**config.mk**
```make
export PLATFORM = asap7
export DESIGN_NAME = ex_mem_reg
export DESIGN_NICKNAME = d
export VERILOG_FILES = /design/src/rtl/ex_mem_reg.sv
export SDC_FILE = /design/constraint.sdc
export NUM_CORES = 1
export LEC_CHECK = 0
export BUFFER_PORTS_ARGS = -buffer_cell BUFx2_ASAP7_75t_R
export CORE_ASPECT_RATIO = 1.2
export CORE_MARGIN = 1.2
export CORE_UTILIZATION = 40
export CORNER = TC
export DETAILED_ROUTE_END_ITERATION = 10
export PLACE_DENSITY = 0.67
export SLEW_MARGIN = 5
export SYNTH_ARGS = -nofsm -noshare
export SYNTH_HDL_FRONTEND = slang
export SYNTH_SLANG_ARGS = --single-unit
```
**constraint.sdc**
```tcl
# times in ps, capacitances in fF
create_clock -name clk -period 1140 [get_ports clk]
set_input_delay 228 -clock clk [delete_from_list [all_inputs] [get_ports clk]]
set_output_delay 228 -clock clk [all_outputs]
set_load 1 [all_outputs]
```
**src/rtl/ex_mem_reg.sv**
```systemverilog
// EX/MEM pipeline register: 2-entry skid buffer with valid/ready handshakes and synchronous flush.
// Optional stall counter output stall_cnt_o when EX_MEM_STALL_CNT_EN is defined.
module ex_mem_reg #(
  parameter int unsigned DATA_W = 32,
  parameter int unsigned ADDR_W = 5
) (
  input  logic              clk,
  input  logic              rst,
  input  logic              flush_i,
  input  logic              ex_valid_i,
  output logic              ex_ready_o,
  input  logic              ex_we_i,
  input  logic [ADDR_W-1:0] ex_waddr_i,
  input  logic [DATA_W-1:0] ex_wdata_i,
  output logic              mem_valid_o,
  input  logic              mem_ready_i,
  output logic              mem_we_o,
  output logic [ADDR_W-1:0] mem_waddr_o,
`ifdef EX_MEM_STALL_CNT_EN
  output logic [31:0]       stall_cnt_o,
`endif
  output logic [DATA_W-1:0] mem_wdata_o
);

  logic              main_valid_q, main_valid_d;
  logic              main_we_q, main_we_d;
  logic [ADDR_W-1:0] main_waddr_q, main_waddr_d;
  logic [DATA_W-1:0] main_wdata_q, main_wdata_d;
  logic              skid_valid_q, skid_valid_d;
  logic              skid_we_q, skid_we_d;
  logic [ADDR_W-1:0] skid_waddr_q, skid_waddr_d;
  logic [DATA_W-1:0] skid_wdata_q, skid_wdata_d;
  logic              xfer_in, xfer_out;

  // Ready depends only on stored state, so no combinational path from mem_ready_i.
  assign ex_ready_o  = ~skid_valid_q & ~rst;
  assign xfer_in     = ex_valid_i & ex_ready_o;
  assign xfer_out    = main_valid_q & mem_ready_i;

  assign mem_valid_o = main_valid_q;
  assign mem_we_o    = main_we_q & main_valid_q;
  assign mem_waddr_o = main_waddr_q;
  assign mem_wdata_o = main_wdata_q;

  always_comb begin
    main_valid_d = main_valid_q;
    main_we_d    = main_we_q;
    main_waddr_d = main_waddr_q;
    main_wdata_d = main_wdata_q;
    skid_valid_d = skid_valid_q;
    skid_we_d    = skid_we_q;
    skid_waddr_d = skid_waddr_q;
    skid_wdata_d = skid_wdata_q;
    if (flush_i) begin
      main_valid_d = 1'b0;
      skid_valid_d = 1'b0;
    end else if (!main_valid_q) begin
      if (xfer_in) begin
        main_valid_d = 1'b1;
        main_we_d    = ex_we_i;
        main_waddr_d = ex_waddr_i;
        main_wdata_d = ex_wdata_i;
      end
    end else if (xfer_out) begin
      if (skid_valid_q) begin
        main_we_d    = skid_we_q;
        main_waddr_d = skid_waddr_q;
        main_wdata_d = skid_wdata_q;
        skid_valid_d = 1'b0;
      end else if (xfer_in) begin
        main_we_d    = ex_we_i;
        main_waddr_d = ex_waddr_i;
        main_wdata_d = ex_wdata_i;
      end else begin
        main_valid_d = 1'b0;
      end
    end else if (xfer_in) begin
      skid_valid_d = 1'b1;
      skid_we_d    = ex_we_i;
      skid_waddr_d = ex_waddr_i;
      skid_wdata_d = ex_wdata_i;
    end
  end

  always_ff @(posedge clk or posedge rst) begin
    if (rst) begin
      main_valid_q <= 1'b0;
      main_we_q    <= 1'b0;
      main_waddr_q <= '0;
      main_wdata_q <= '0;
      skid_valid_q <= 1'b0;
      skid_we_q    <= 1'b0;
      skid_waddr_q <= '0;
      skid_wdata_q <= '0;
    end else begin
      main_valid_q <= main_valid_d;
      main_we_q    <= main_we_d;
      main_waddr_q <= main_waddr_d;
      main_wdata_q <= main_wdata_d;
      skid_valid_q <= skid_valid_d;
      skid_we_q    <= skid_we_d;
      skid_waddr_q <= skid_waddr_d;
      skid_wdata_q <= skid_wdata_d;
    end
  end

`ifdef EX_MEM_STALL_CNT_EN
  logic [31:0] stall_cnt_q;

  // Saturating; flush does not touch it.
  always_ff @(posedge clk or posedge rst) begin
    if (rst) begin
      stall_cnt_q <= '0;
    end else if (main_valid_q && !mem_ready_i && (stall_cnt_q != 32'hFFFF_FFFF)) begin
      stall_cnt_q <= stall_cnt_q + 32'd1;
    end
  end

  assign stall_cnt_o = stall_cnt_q;
`endif

endmodule

```
Word-level counts from Yosys, hierarchy flattened

Cells that the tools add are included.

Multiplexer cells: 21
Reductions and logical operators: 5
Equal/unequal tests: 1
Bitwise gates (word level): 8

Operators by type and width:

| cell                                                                    | number |
|---|---|
| 32-bit 2-to-1 mux                                                       | 4 |
| 5-bit 2-to-1 mux                                                        | 4 |
| 1-bit 2-to-1 mux                                                        | 13 |
| 1-bit bitwise AND                                                       | 4 |
| 1-bit inverter                                                          | 4 |
| 2-bit AND reduction                                                     | 2 |
| 4-bit AND reduction                                                     | 1 |
| 3-bit nonzero test                                                      | 1 |
| 2-bit by 1-bit inequality test with 1-bit output, second input constant | 1 |
| 2-bit nonzero test                                                      | 1 |

Logic and storage cells: 43
Input port bits: 43
Register bits after elaboration: 78
Output and inout bits: 40

Longest topological paths before layout

Gate-level depths: netlist of run 1.

Word-level depth: 8
Mapped depth: 7
Gate-level depth less buffers: 4

Least setup slack after synthesis of run 1

Ideal clock, no wire load.

Path type: in2out
Start point: input rst
End point: output ex_ready_o
Stages: 2
Buffers on the path: 0
Path slack: 378.2 ps
Required time: 912.0 ps
Arrival: 533.8 ps
Path through: INVx1 > AND2x2

Word-level cells in the longest chain between the ends: 2

RTL lines:

| what              | line | text |
|---|---|---|
| from (decl)       | 8    | `input logic rst,` |
| 1-bit inverter    | 36   | `assign ex_ready_o = ~skid_valid_q & ~rst;` |
| 1-bit bitwise AND | 36   |  |
| to (decl)         | 11   | `output logic ex_ready_o,` |

No other way between the ends.

Worst setup path in the final report of run 1

Ends and elaborated chain as after synthesis.

==> results of run 1 <==
==> worst max-delay path, delay by kind of cell <==
kind,cells,cell delay [ps]
buf+inv,3,171
simple gates,1,44
==> cell usage after synthesis (3+ instances only) <==
cell / count / area share [%]
BUFx3: 9 / 1.3
OR4x1: 38 / 6.3
BUFx4f: 3 / 0.57
NAND2x1: 40 / 5.7
BUFx6f: 5 / 1.2
AOI21x1: 38 / 7.2
OR3x1: 38 / 5.4
INVx1: 81 / 5.8
DFFASRHQNx1: 78 / 48
AND4x1: 37 / 6.2
BUFx2: 25 / 3.0
OA21x2: 41 / 6.8
==> cells in the final DEF, fill, tap and decap left out, drive strengths merged <==
cell,count
AND2,1
AND4,37
AO31,1
AOI21,38
OA21,41
BUF,101
OR2,1
AO21,2
TIEHI,78
OR3,38
OR4,38
NOR2,2
AO32,1
INV,83
DFFASRHQN,78
NAND2,40
AND3,1
==> power by group through the flow <==
stage,clock network (mW),logic [mW],registers (mW)
5_1_grt,0.0567,0.0540,0.107
3_3_place_gp,0,0.0501,0.108
6_report,0.0538,0.0507,0.106
3_5_place_dp,0,0.0510,0.108
2_1_floorplan,0,0.0367,0.106
4_1_cts,0.0543,0.0511,0.106
==> state kept, by name, indices dropped and copies added (netlist names) <==
| signal | cells |
|---|---|
| mem_valid_o | 1 |
| skid_we_q | 1 |
| mem_wdata_o | 32 |
| skid_waddr_q | 5 |
| skid_wdata_q | 32 |
| main_we_q | 1 |
| skid_valid_q | 1 |
| mem_waddr_o | 5 |
==> cells by family (layout without fill, tap and decap cells) <==
group / count (synthesis) / in the layout / share of synthesized area, %
AOI/OAI and AO/OA: 83 / 83 / 14.9
other: 1 / 78 / 0.0715
and+or+nand+nor: 158 / 158 / 24.4
DFF: 78 / 78 / 48.3
buffers and inverters: 124 / 184 / 12.3
==> final cells by class <==
class / instances / area (sq um)
fill: 808 / 76.9
multi-input combinational: 241 / 24.1
inverter: 81 / 3.57
clock inverter: 2 / 0.160
tie: 78 / 3.41
clock buffer: 13 / 1.57
timing repair buffer: 88 / 6.50
tap: 98 / 2.86
sequential: 78 / 29.6
==> worst paths after layout <==
check                                 from               to  cells after the start
setup / recovery                       rst       ex_ready_o                      4
hold / removal             mem_wdata_o[20]  mem_wdata_o[20]                      1
setup reg to reg              skid_valid_q  mem_wdata_o[13]                      5
hold reg to reg            mem_wdata_o[20]  mem_wdata_o[20]                      1
max in group asynchronous              rst   mem_wdata_o[2]                      3
min in group asynchronous              rst   mem_wdata_o[5]                      2
==> routing by layer <==
metal / track usage, % / vias up / wire [microns]
M7: 0 / - / 0
M6: 0 / 0 / 0
M5: 2.62 / 0 / 66
M4: 2.03 / 62 / 105
M3: 15.7 / 283 / 683
M2: 16.6 / 2534 / 507
M1: - / 1672 / -
==> flow_summary.toml, run 1 <==
[clocking]
root_buffer = "BUFx4"
cts_htree_levels = 3
clk_pin_slew_ps = 25
hold_buffers = 0
cts_resized = 0
numCtsBuffers = 9
postCtsSetupBuffers = 0
cts_sinks = 78
cts_tree = "built"
clk_latency_ps = 62
cts_buffer_depth = 2

[yosys]
ys_warn_count = 1
avgSynthCellArea_sq_um = 0.138
async_flop_share_pct = 100
syn_area_sq_um = 61.2
yosys_most_used_dff = "DFFASRHQNx1"
yosysUniqueCellTypes = 21
synth_cells = 444
yosysSeqAreaShare_pct = 48.3
ys_seq_elements = 78

[critical_path]
arrival_ps = 465
worstSetupPathType = "input pin to primary output"
cpPeakStageDelay_ps = 86
required_ps = 912
crit_slowest_cell = "INVx2"
end_kind = "primary output"
crit_path_start_kind = "input pin"
path_cells = "BUFx2, INVx2, AND2x2, BUFx2"
cp_max_fo = 39
rrSetupSlack_ps = 658
cp_common_cell = "BUFx2"

[grt]
grt_pass1_wl_mm = 2.15
grt_pass1_vias = 4288
track_usage_pct = 7.59
grt_overflow = 0
grt_max_degree = 58

[timing]
tns_ps = 0
slew_headroom_pct = 12.3
tightest_slew_ps = 281
whs_ps = 57.7
drv_slew = 0
clock_skew_ps = 3.43
setup_viol = 0
rsz0062_at_grt = "no"
setup_slack_ps = 447
finalHoldViolCount = 0
finalCritPeriodShare_pct = 60.8
max_freq_mhz = 1440
post-route-min-period_ps = 693

[floorplanning]
die_width_microns = 13.7
core_sq_um = 149
initial_core_util_pct = 41.2
row_count = 49
die_area_sq_um = 218
num_io_pins = 83
chipHeight_microns = 15.9

[placed_design]
place_area_sq_um = 70.0
dp.cells = 664
port_buffers = 82
detailed_place_hpwl_microns = 912
dp_slack_ps = 430
place.gp.congestion = 0.531

[power_and_ir_drop]
clock_power_share_pct = 25.5
p_seq_share_pct = 50.4
p_sw_share_pct = 30.7
leakage_nw = 46.4
total_power_mw = 0.211
switchingPower_mw = 0.0647
power_frac_comb_pct = 24.1
p_int_mw = 0.146
power_density_nw_per_um2 = 2940
ir_drop_v = 0.000930

[drt]
antenna_left = 0
drc = 0
drt_iter0_drc = 166
vias_per_cell = 6.70
dr.pass1.iters = 3
vias = 4551
wl_mm = 1.36
wl_per_cell_microns = 2.01

[run]
maxCapViolations = 0

[worst_hold_path]
hp-class = "flop to flop"

[finish]
design_area_sq_um = 71.7
nets = 620
num_antenna_cells = 0
post-route-util_pct = 48.3
drive_above_1_share_pct = 25.6
syn_to_final_growth_pct = 17.2
stdcell_count = 679

[outcome]
status = "completed"
(Power assumes the default switching activity.)
==> inputs of run 2 (changes only) <==
==> constraint.sdc (replaced) <==
# times in ps, capacitances in fF
create_clock -name clk -period 650 [get_ports clk]
set_input_delay 130 -clock clk [delete_from_list [all_inputs] [get_ports clk]]
set_output_delay 130 -clock clk [all_outputs]
set_load 1 [all_outputs]
==> run 2 against run 1 <==
Combinational power rose by 75%. Worst setup slack got worse by 310 ps. Register-to-register slack worse by 390 ps. Count of clock-buffer cells in the layout is the same. Design area grew 0.10%. Worst hold slack got worse by 0.61 ps. Clock power up 65%. Largest power group unchanged.
==> flow_summary.toml, run 2 (synthesis results as in run 1) <==
[power_and_ir_drop]
switchingPower_mw = 0.112
leakage_nw = 46.4
clock_power_share_pct = 24.5
p_seq_share_pct = 51.1
p_sw_share_pct = 31.0
p_int_mw = 0.250
ir_drop_v = 0.00160
power_frac_comb_pct = 24.4
power_density_nw_per_um2 = 5050

[critical_path]
reg2reg_to = "main_we_q"
cp_common_cell = "BUFx2"
reg2reg_depth = 5
cpPeakStageDelay_ps = 98
crit_slowest_cell = "INVx2"
worstSetupPathType = "input pin to primary output"
r2r_start = "mem_valid_o"
end_kind = "primary output"
cp_max_fo = 39
arrival_ps = 380
rrSetupSlack_ps = 266
required_ps = 520
crit_path_start_kind = "input pin"
path_cells = "BUFx2, INVx2, AND2x2, BUFx2"

[worst_hold_path]
min_to = "mem_wdata_o[1]"
min-delay-start = "mem_wdata_o[1]"
whs_path_depth = 1
hp-class = "flop to flop"

[timing]
rsz0062_at_grt = "no"
setup_slack_ps = 140
whs_ps = 57.1
post-route-min-period_ps = 510
drv_slew = 0
max_freq_mhz = 1960
tns_ps = 0
finalCritPeriodShare_pct = 78.5
tightest_slew_ps = 168
slew_headroom_pct = 47.4
clock_skew_ps = 4.65
finalHoldViolCount = 0
setup_viol = 0

[drt]
drt_iter0_drc = 154
antenna_left = 0
vias = 4639
vias_per_cell = 6.80
dr.pass1.iters = 4
wl_per_cell_microns = 1.97
wl_mm = 1.34
drc = 0

[grt]
grt_pass1_vias = 4244
grt_pass1_wl_mm = 2.12
grt_max_degree = 47
grt_overflow = 0
track_usage_pct = 7.54

[finish]
num_antenna_cells = 0
layout_common_cells = "BUFx2, INVx1, DFFASRHQNx1, TIEHIx1, OA21x2"
nets = 622
syn_to_final_growth_pct = 17.4
final_common_cell = "BUFx2"
post-route-util_pct = 48.3
drive_above_1_share_pct = 26.0

[clocking]
cts_sinks = 78
clk_latency_ps = 64
hold_buffers = 0
cts_tree = "built"
cts_buffer_depth = 2
cts_resized = 0
postCtsSetupBuffers = 0
clk_pin_slew_ps = 25
root_buffer = "BUFx4"
cts_htree_levels = 3
numCtsBuffers = 9

[floorplanning]
initial_core_util_pct = 41.2
num_io_pins = 83
chipHeight_microns = 15.9
die_area_sq_um = 218
die_width_microns = 13.7
core_sq_um = 149
row_count = 49

[outcome]
status = "completed"

[placed_design]
port_buffers = 82
dp_slack_ps = 109
detailed_place_hpwl_microns = 899
place.gp.congestion = 0.523

[run]
maxCapViolations = 0
-- run 2: worst max-delay path, delay by kind of cell --
kind	cells	cell delay (ps)
AND/OR/NAND/NOR	1	49
buffers and inverters	3	186
-- run 2: final cells by class --
| cell class | count | area (sq um) |
|---|---|---|
| sequential | 78 | 29.6 |
| tie | 78 | 3.41 |
| fill | 821 | 76.8 |
| clock inverter | 3 | 0.219 |
| clock buffer | 13 | 1.41 |
| tap | 98 | 2.86 |
| inverter | 81 | 3.57 |
| timing repair buffer | 90 | 6.68 |
| multi-input combinational | 241 | 24.1 |
-- run 2: how the worst max path moves through the flow --
stage                     cells past startpoint         end  startpoint  slack (ps)
after floorplan                               2  ex_ready_o         rst          84
after global routing                          4  ex_ready_o         rst         123
final                                         4  ex_ready_o         rst         140
after CTS                                     4  ex_ready_o         rst         145
after detailed placement                      6   main_we_q         rst         109
after global placement                        6   main_we_q         rst         116
-- run 2: power groups by stage --
stage	Sequential [mW]	Clock, mW	Combinational (mW)
final	0.185	0.0886	0.0885
after global routing	0.187	0.0940	0.0939
after CTS	0.185	0.0895	0.0893
after detailed placement	0.189	0	0.0891
after global placement	0.189	0	0.0877
after floorplan	0.186	0	0.0644
-- run 2: layer usage --
metal  vias up  wire length, microns  track usage (%)
M3         357                   664             15.0
M1        1677                     -                -
M2        2542                   481             16.7
M6           0                     0                0
M4          63                   131             2.26
M5           0                    64             2.98
M7           -                     0                0
-- run 2: metrics by stage --
step | std cells | area (sq um) | power [mW]
global placement | 666 | 70.1 | 0.276
global route | 682 | 71.8 | 0.375
floorplan | 521 | 64.5 | 0.250
CTS | 682 | 71.8 | 0.364
detailed placement | 666 | 70.1 | 0.278
finish | 682 | 71.8 | 0.362
==> inputs of run 3 (changes only) <==
--- a/config.mk
+++ b/config.mk
@@ -5,13 +5,14 @@
 export SDC_FILE = /design/constraint.sdc
 export NUM_CORES = 1
 export LEC_CHECK = 0
+export ABC_AREA = 1
 export BUFFER_PORTS_ARGS = -buffer_cell BUFx2_ASAP7_75t_R
 export CORE_ASPECT_RATIO = 1.2
 export CORE_MARGIN = 1.2
 export CORE_UTILIZATION = 40
 export CORNER = TC
 export DETAILED_ROUTE_END_ITERATION = 10
-export PLACE_DENSITY = 0.67
+export PLACE_DENSITY = 0.68
 export SLEW_MARGIN = 5
 export SYNTH_ARGS = -nofsm -noshare
 export SYNTH_HDL_FRONTEND = slang
==> constraint.sdc (replaced) <==
# times in ps, capacitances in fF
create_clock -name clk -period 463 [get_ports clk]
set_input_delay 92.6 -clock clk [delete_from_list [all_inputs] [get_ports clk]]
set_output_delay 92.6 -clock clk [all_outputs]
set_load 1 [all_outputs]
==> run 3 against run 2 <==
Worst setup slack got worse by 5.7 ps. Sequential cell count unchanged. Sequential share of layout area decreased by 3.9 points. Clock skew decreased by 1.3 ps. Area after synthesis increased by 10%. Total power increased by 24%. First-iteration DRC count decreased by 42%.
==> flow_summary.toml, run 3 <==
[critical_path]
arrival_ps = 374
rrSetupSlack_ps = 134
crit_slowest_cell = "DFFASRHQNx1"
cp_max_fo = 39
end_kind = "flop"
worstSetupPathType = "flop to flop"
path_cells = "NOR2x2, AOI21x1, BUFx3, OAI21x1, NAND2x1"
crit_path_start_kind = "flop"
required_ps = 508
worst-path-buf-inv = 1
reg2reg_depth = 5
reg2reg_to = "mem_wdata_o[6]"
crit_family = "flip-flops"
r2r_start = "skid_valid_q"
cpPeakStageDelay_ps = 93

[placed_design]
place.gp.congestion = 0.536
port_buffers = 82
dp.cells = 750
detailed_place_hpwl_microns = 900

[clocking]
root_buffer = "BUFx4"
numCtsBuffers = 9
clk_latency_ps = 63
cts_buffer_depth = 2
cts_tree = "built"
cts_resized = 0
hold_buffers = 0
clk_pin_slew_ps = 24
cts_htree_levels = 3
cts_sinks = 78
postCtsSetupBuffers = 0

[timing]
rsz0062_at_grt = "no"
max_freq_mhz = 3040
tns_ps = 0
drv_slew = 0
finalCritPeriodShare_pct = 71.1
clock_skew_ps = 3.34
setup_viol = 0
tightest_slew_ps = 278
slew_headroom_pct = 13.0
post-route-min-period_ps = 329
finalHoldViolCount = 0

[power_and_ir_drop]
ir_drop_v = 0.00154
power_density_nw_per_um2 = 5640
leakage_nw = 52.0

[yosys]
yosysUniqueCellTypes = 17
yosysTopAreaCell = "DFFASRHQNx1"
synth_top_area_share_pct = 43.9
ys_seq_elements = 78
syn_area_sq_um = 67.4
synth_cells = 510
synth_common_cells = "OAI21x1, INVx1, NAND2x1"
yosys.cell_count.top_type = "OAI21x1"
async_flop_share_pct = 100
yosysSeqAreaShare_pct = 43.9
synth.area.top_cells = "DFFASRHQNx1, OAI21x1, NAND2x1, INVx1, BUFx6f"
ys_warn_count = 1
avgSynthCellArea_sq_um = 0.132
yosys_most_used_dff = "DFFASRHQNx1"

[finish]
num_antenna_cells = 0
nets = 700
layout_common_cells = "OAI21x1, INVx1, NAND2x1"
stdcell_count = 766
num-fill-cells = 913
drive_above_1_share_pct = 17.4
syn_to_final_growth_pct = 17.7
final_common_cell = "OAI21x1"

[floorplanning]
chipHeight_microns = 16.6
die_area_sq_um = 237
initial_core_util_pct = 40.8
die_width_microns = 14.2
num_io_pins = 83
core_sq_um = 165
row_count = 52

[worst_hold_path]
min_to = "mem_valid_o"
whs_path_depth = 2
hp-class = "input pin to flop"
min-delay-start = "flush_i"

[drt]
drc = 0
drt_iter0_drc = 89
wl_mm = 1.30
vias = 4561
dr.pass1.iters = 3
vias_per_cell = 5.95
antenna_left = 0
wl_per_cell_microns = 1.69

[grt]
grt_pass1_wl_mm = 2.12
grt_overflow = 0
grt_max_degree = 79
grt_pass1_vias = 4474
track_usage_pct = 6.88

[run]
maxCapViolations = 0

[outcome]
status = "completed"
[run 3: cell types whose count changed after synthesis, sizes merged, moves of 10 or more]
cell / delta
AND4: -37
AOI21: -35
BUF: -10
INV: +38
NAND2: +74
OA21: -41
OAI21: +154
OR3: -37
OR4: -38
[run 3: worst register-to-register path, delay by kind of cell, from the launching register on]
kind | cells | stage delay, ps
compound gates | 2 | 62
buf+inv | 1 | 78
flops | 1 | 93
simple gates | 2 | 79
[run 3: metal layers]
| layer | track usage [%] | wire length (microns) | vias to the layer above |
|---|---|---|---|
| M5 | 2.51 | 46 | 0 |
| M2 | 15.4 | 485 | 2541 |
| M7 | 0 | 0 | - |
| M6 | 0 | 0 | 0 |
| M3 | 13.8 | 653 | 215 |
| M4 | 2.04 | 109 | 50 |
| M1 | - | - | 1755 |
[run 3: where the power goes]
part / switching [mW] / internal, mW / total, mW
registers: 0.00816 / 0.174 / 0.182
logic: 0.0844 / 0.0430 / 0.127
clock network: 0.0692 / 0.0693 / 0.139
total: 0.162 / 0.286 / 0.448
[run 3: area by class of cell]
class / count / area (sq um) / area share (%)
Sequential cell: 78 / 29.6 / 37.3
Clock inverter: 2 / 0.146 / 0.184
Tap cell: 104 / 3.03 / 3.82
Tie cell: 78 / 3.41 / 4.30
Multi-Input combinational cell: 279 / 29.3 / 36.9
Clock buffer: 14 / 1.72 / 2.17
Inverter: 119 / 5.23 / 6.60
Timing Repair Buffer: 92 / 6.91 / 8.71
[run 3: worst max path at each step]
stage,startpoint,end,slack (ps),cells past startpoint
2_1_floorplan,rst,mem_wdata_o[10],83,7
3_3_place_gp,rst,mem_wdata_o[14],137,7
3_5_place_dp,rst,mem_wdata_o[5],135,7
4_1_cts,skid_valid_q,mem_wdata_o[15],136,5
5_1_grt,skid_valid_q,mem_wdata_o[4],122,5
6_report,skid_valid_q,mem_wdata_o[6],134,5
[run 3: logic make-up after synthesis]
family | count (synthesis) | synth area share [%]
AO/OA/AOI/OAI | 158 | 27.3
buffers and inverters | 152 | 12.6
flip-flops | 78 | 43.9
other | 1 | 0.0649
AND/OR/NAND/NOR | 121 | 16.2
[run 3: through the flow]
step / power [mW] / cell area [sq um] / utilization (%) / hold WS [ps] / setup WS [ps]
floorplan: 0.288 / 70.7 / - / 65.7 / 82.8
global placement: 0.312 / 77.5 / 46.9 / 66.3 / 137
detailed placement: 0.315 / 77.5 / 46.9 / 66.5 / 135
CTS: 0.451 / 79.3 / 48.0 / 38.6 / 136
global route: 0.466 / 79.3 / 48.0 / 38.1 / 122
finish: 0.448 / 79.3 / 48.0 / 40.9 / 134
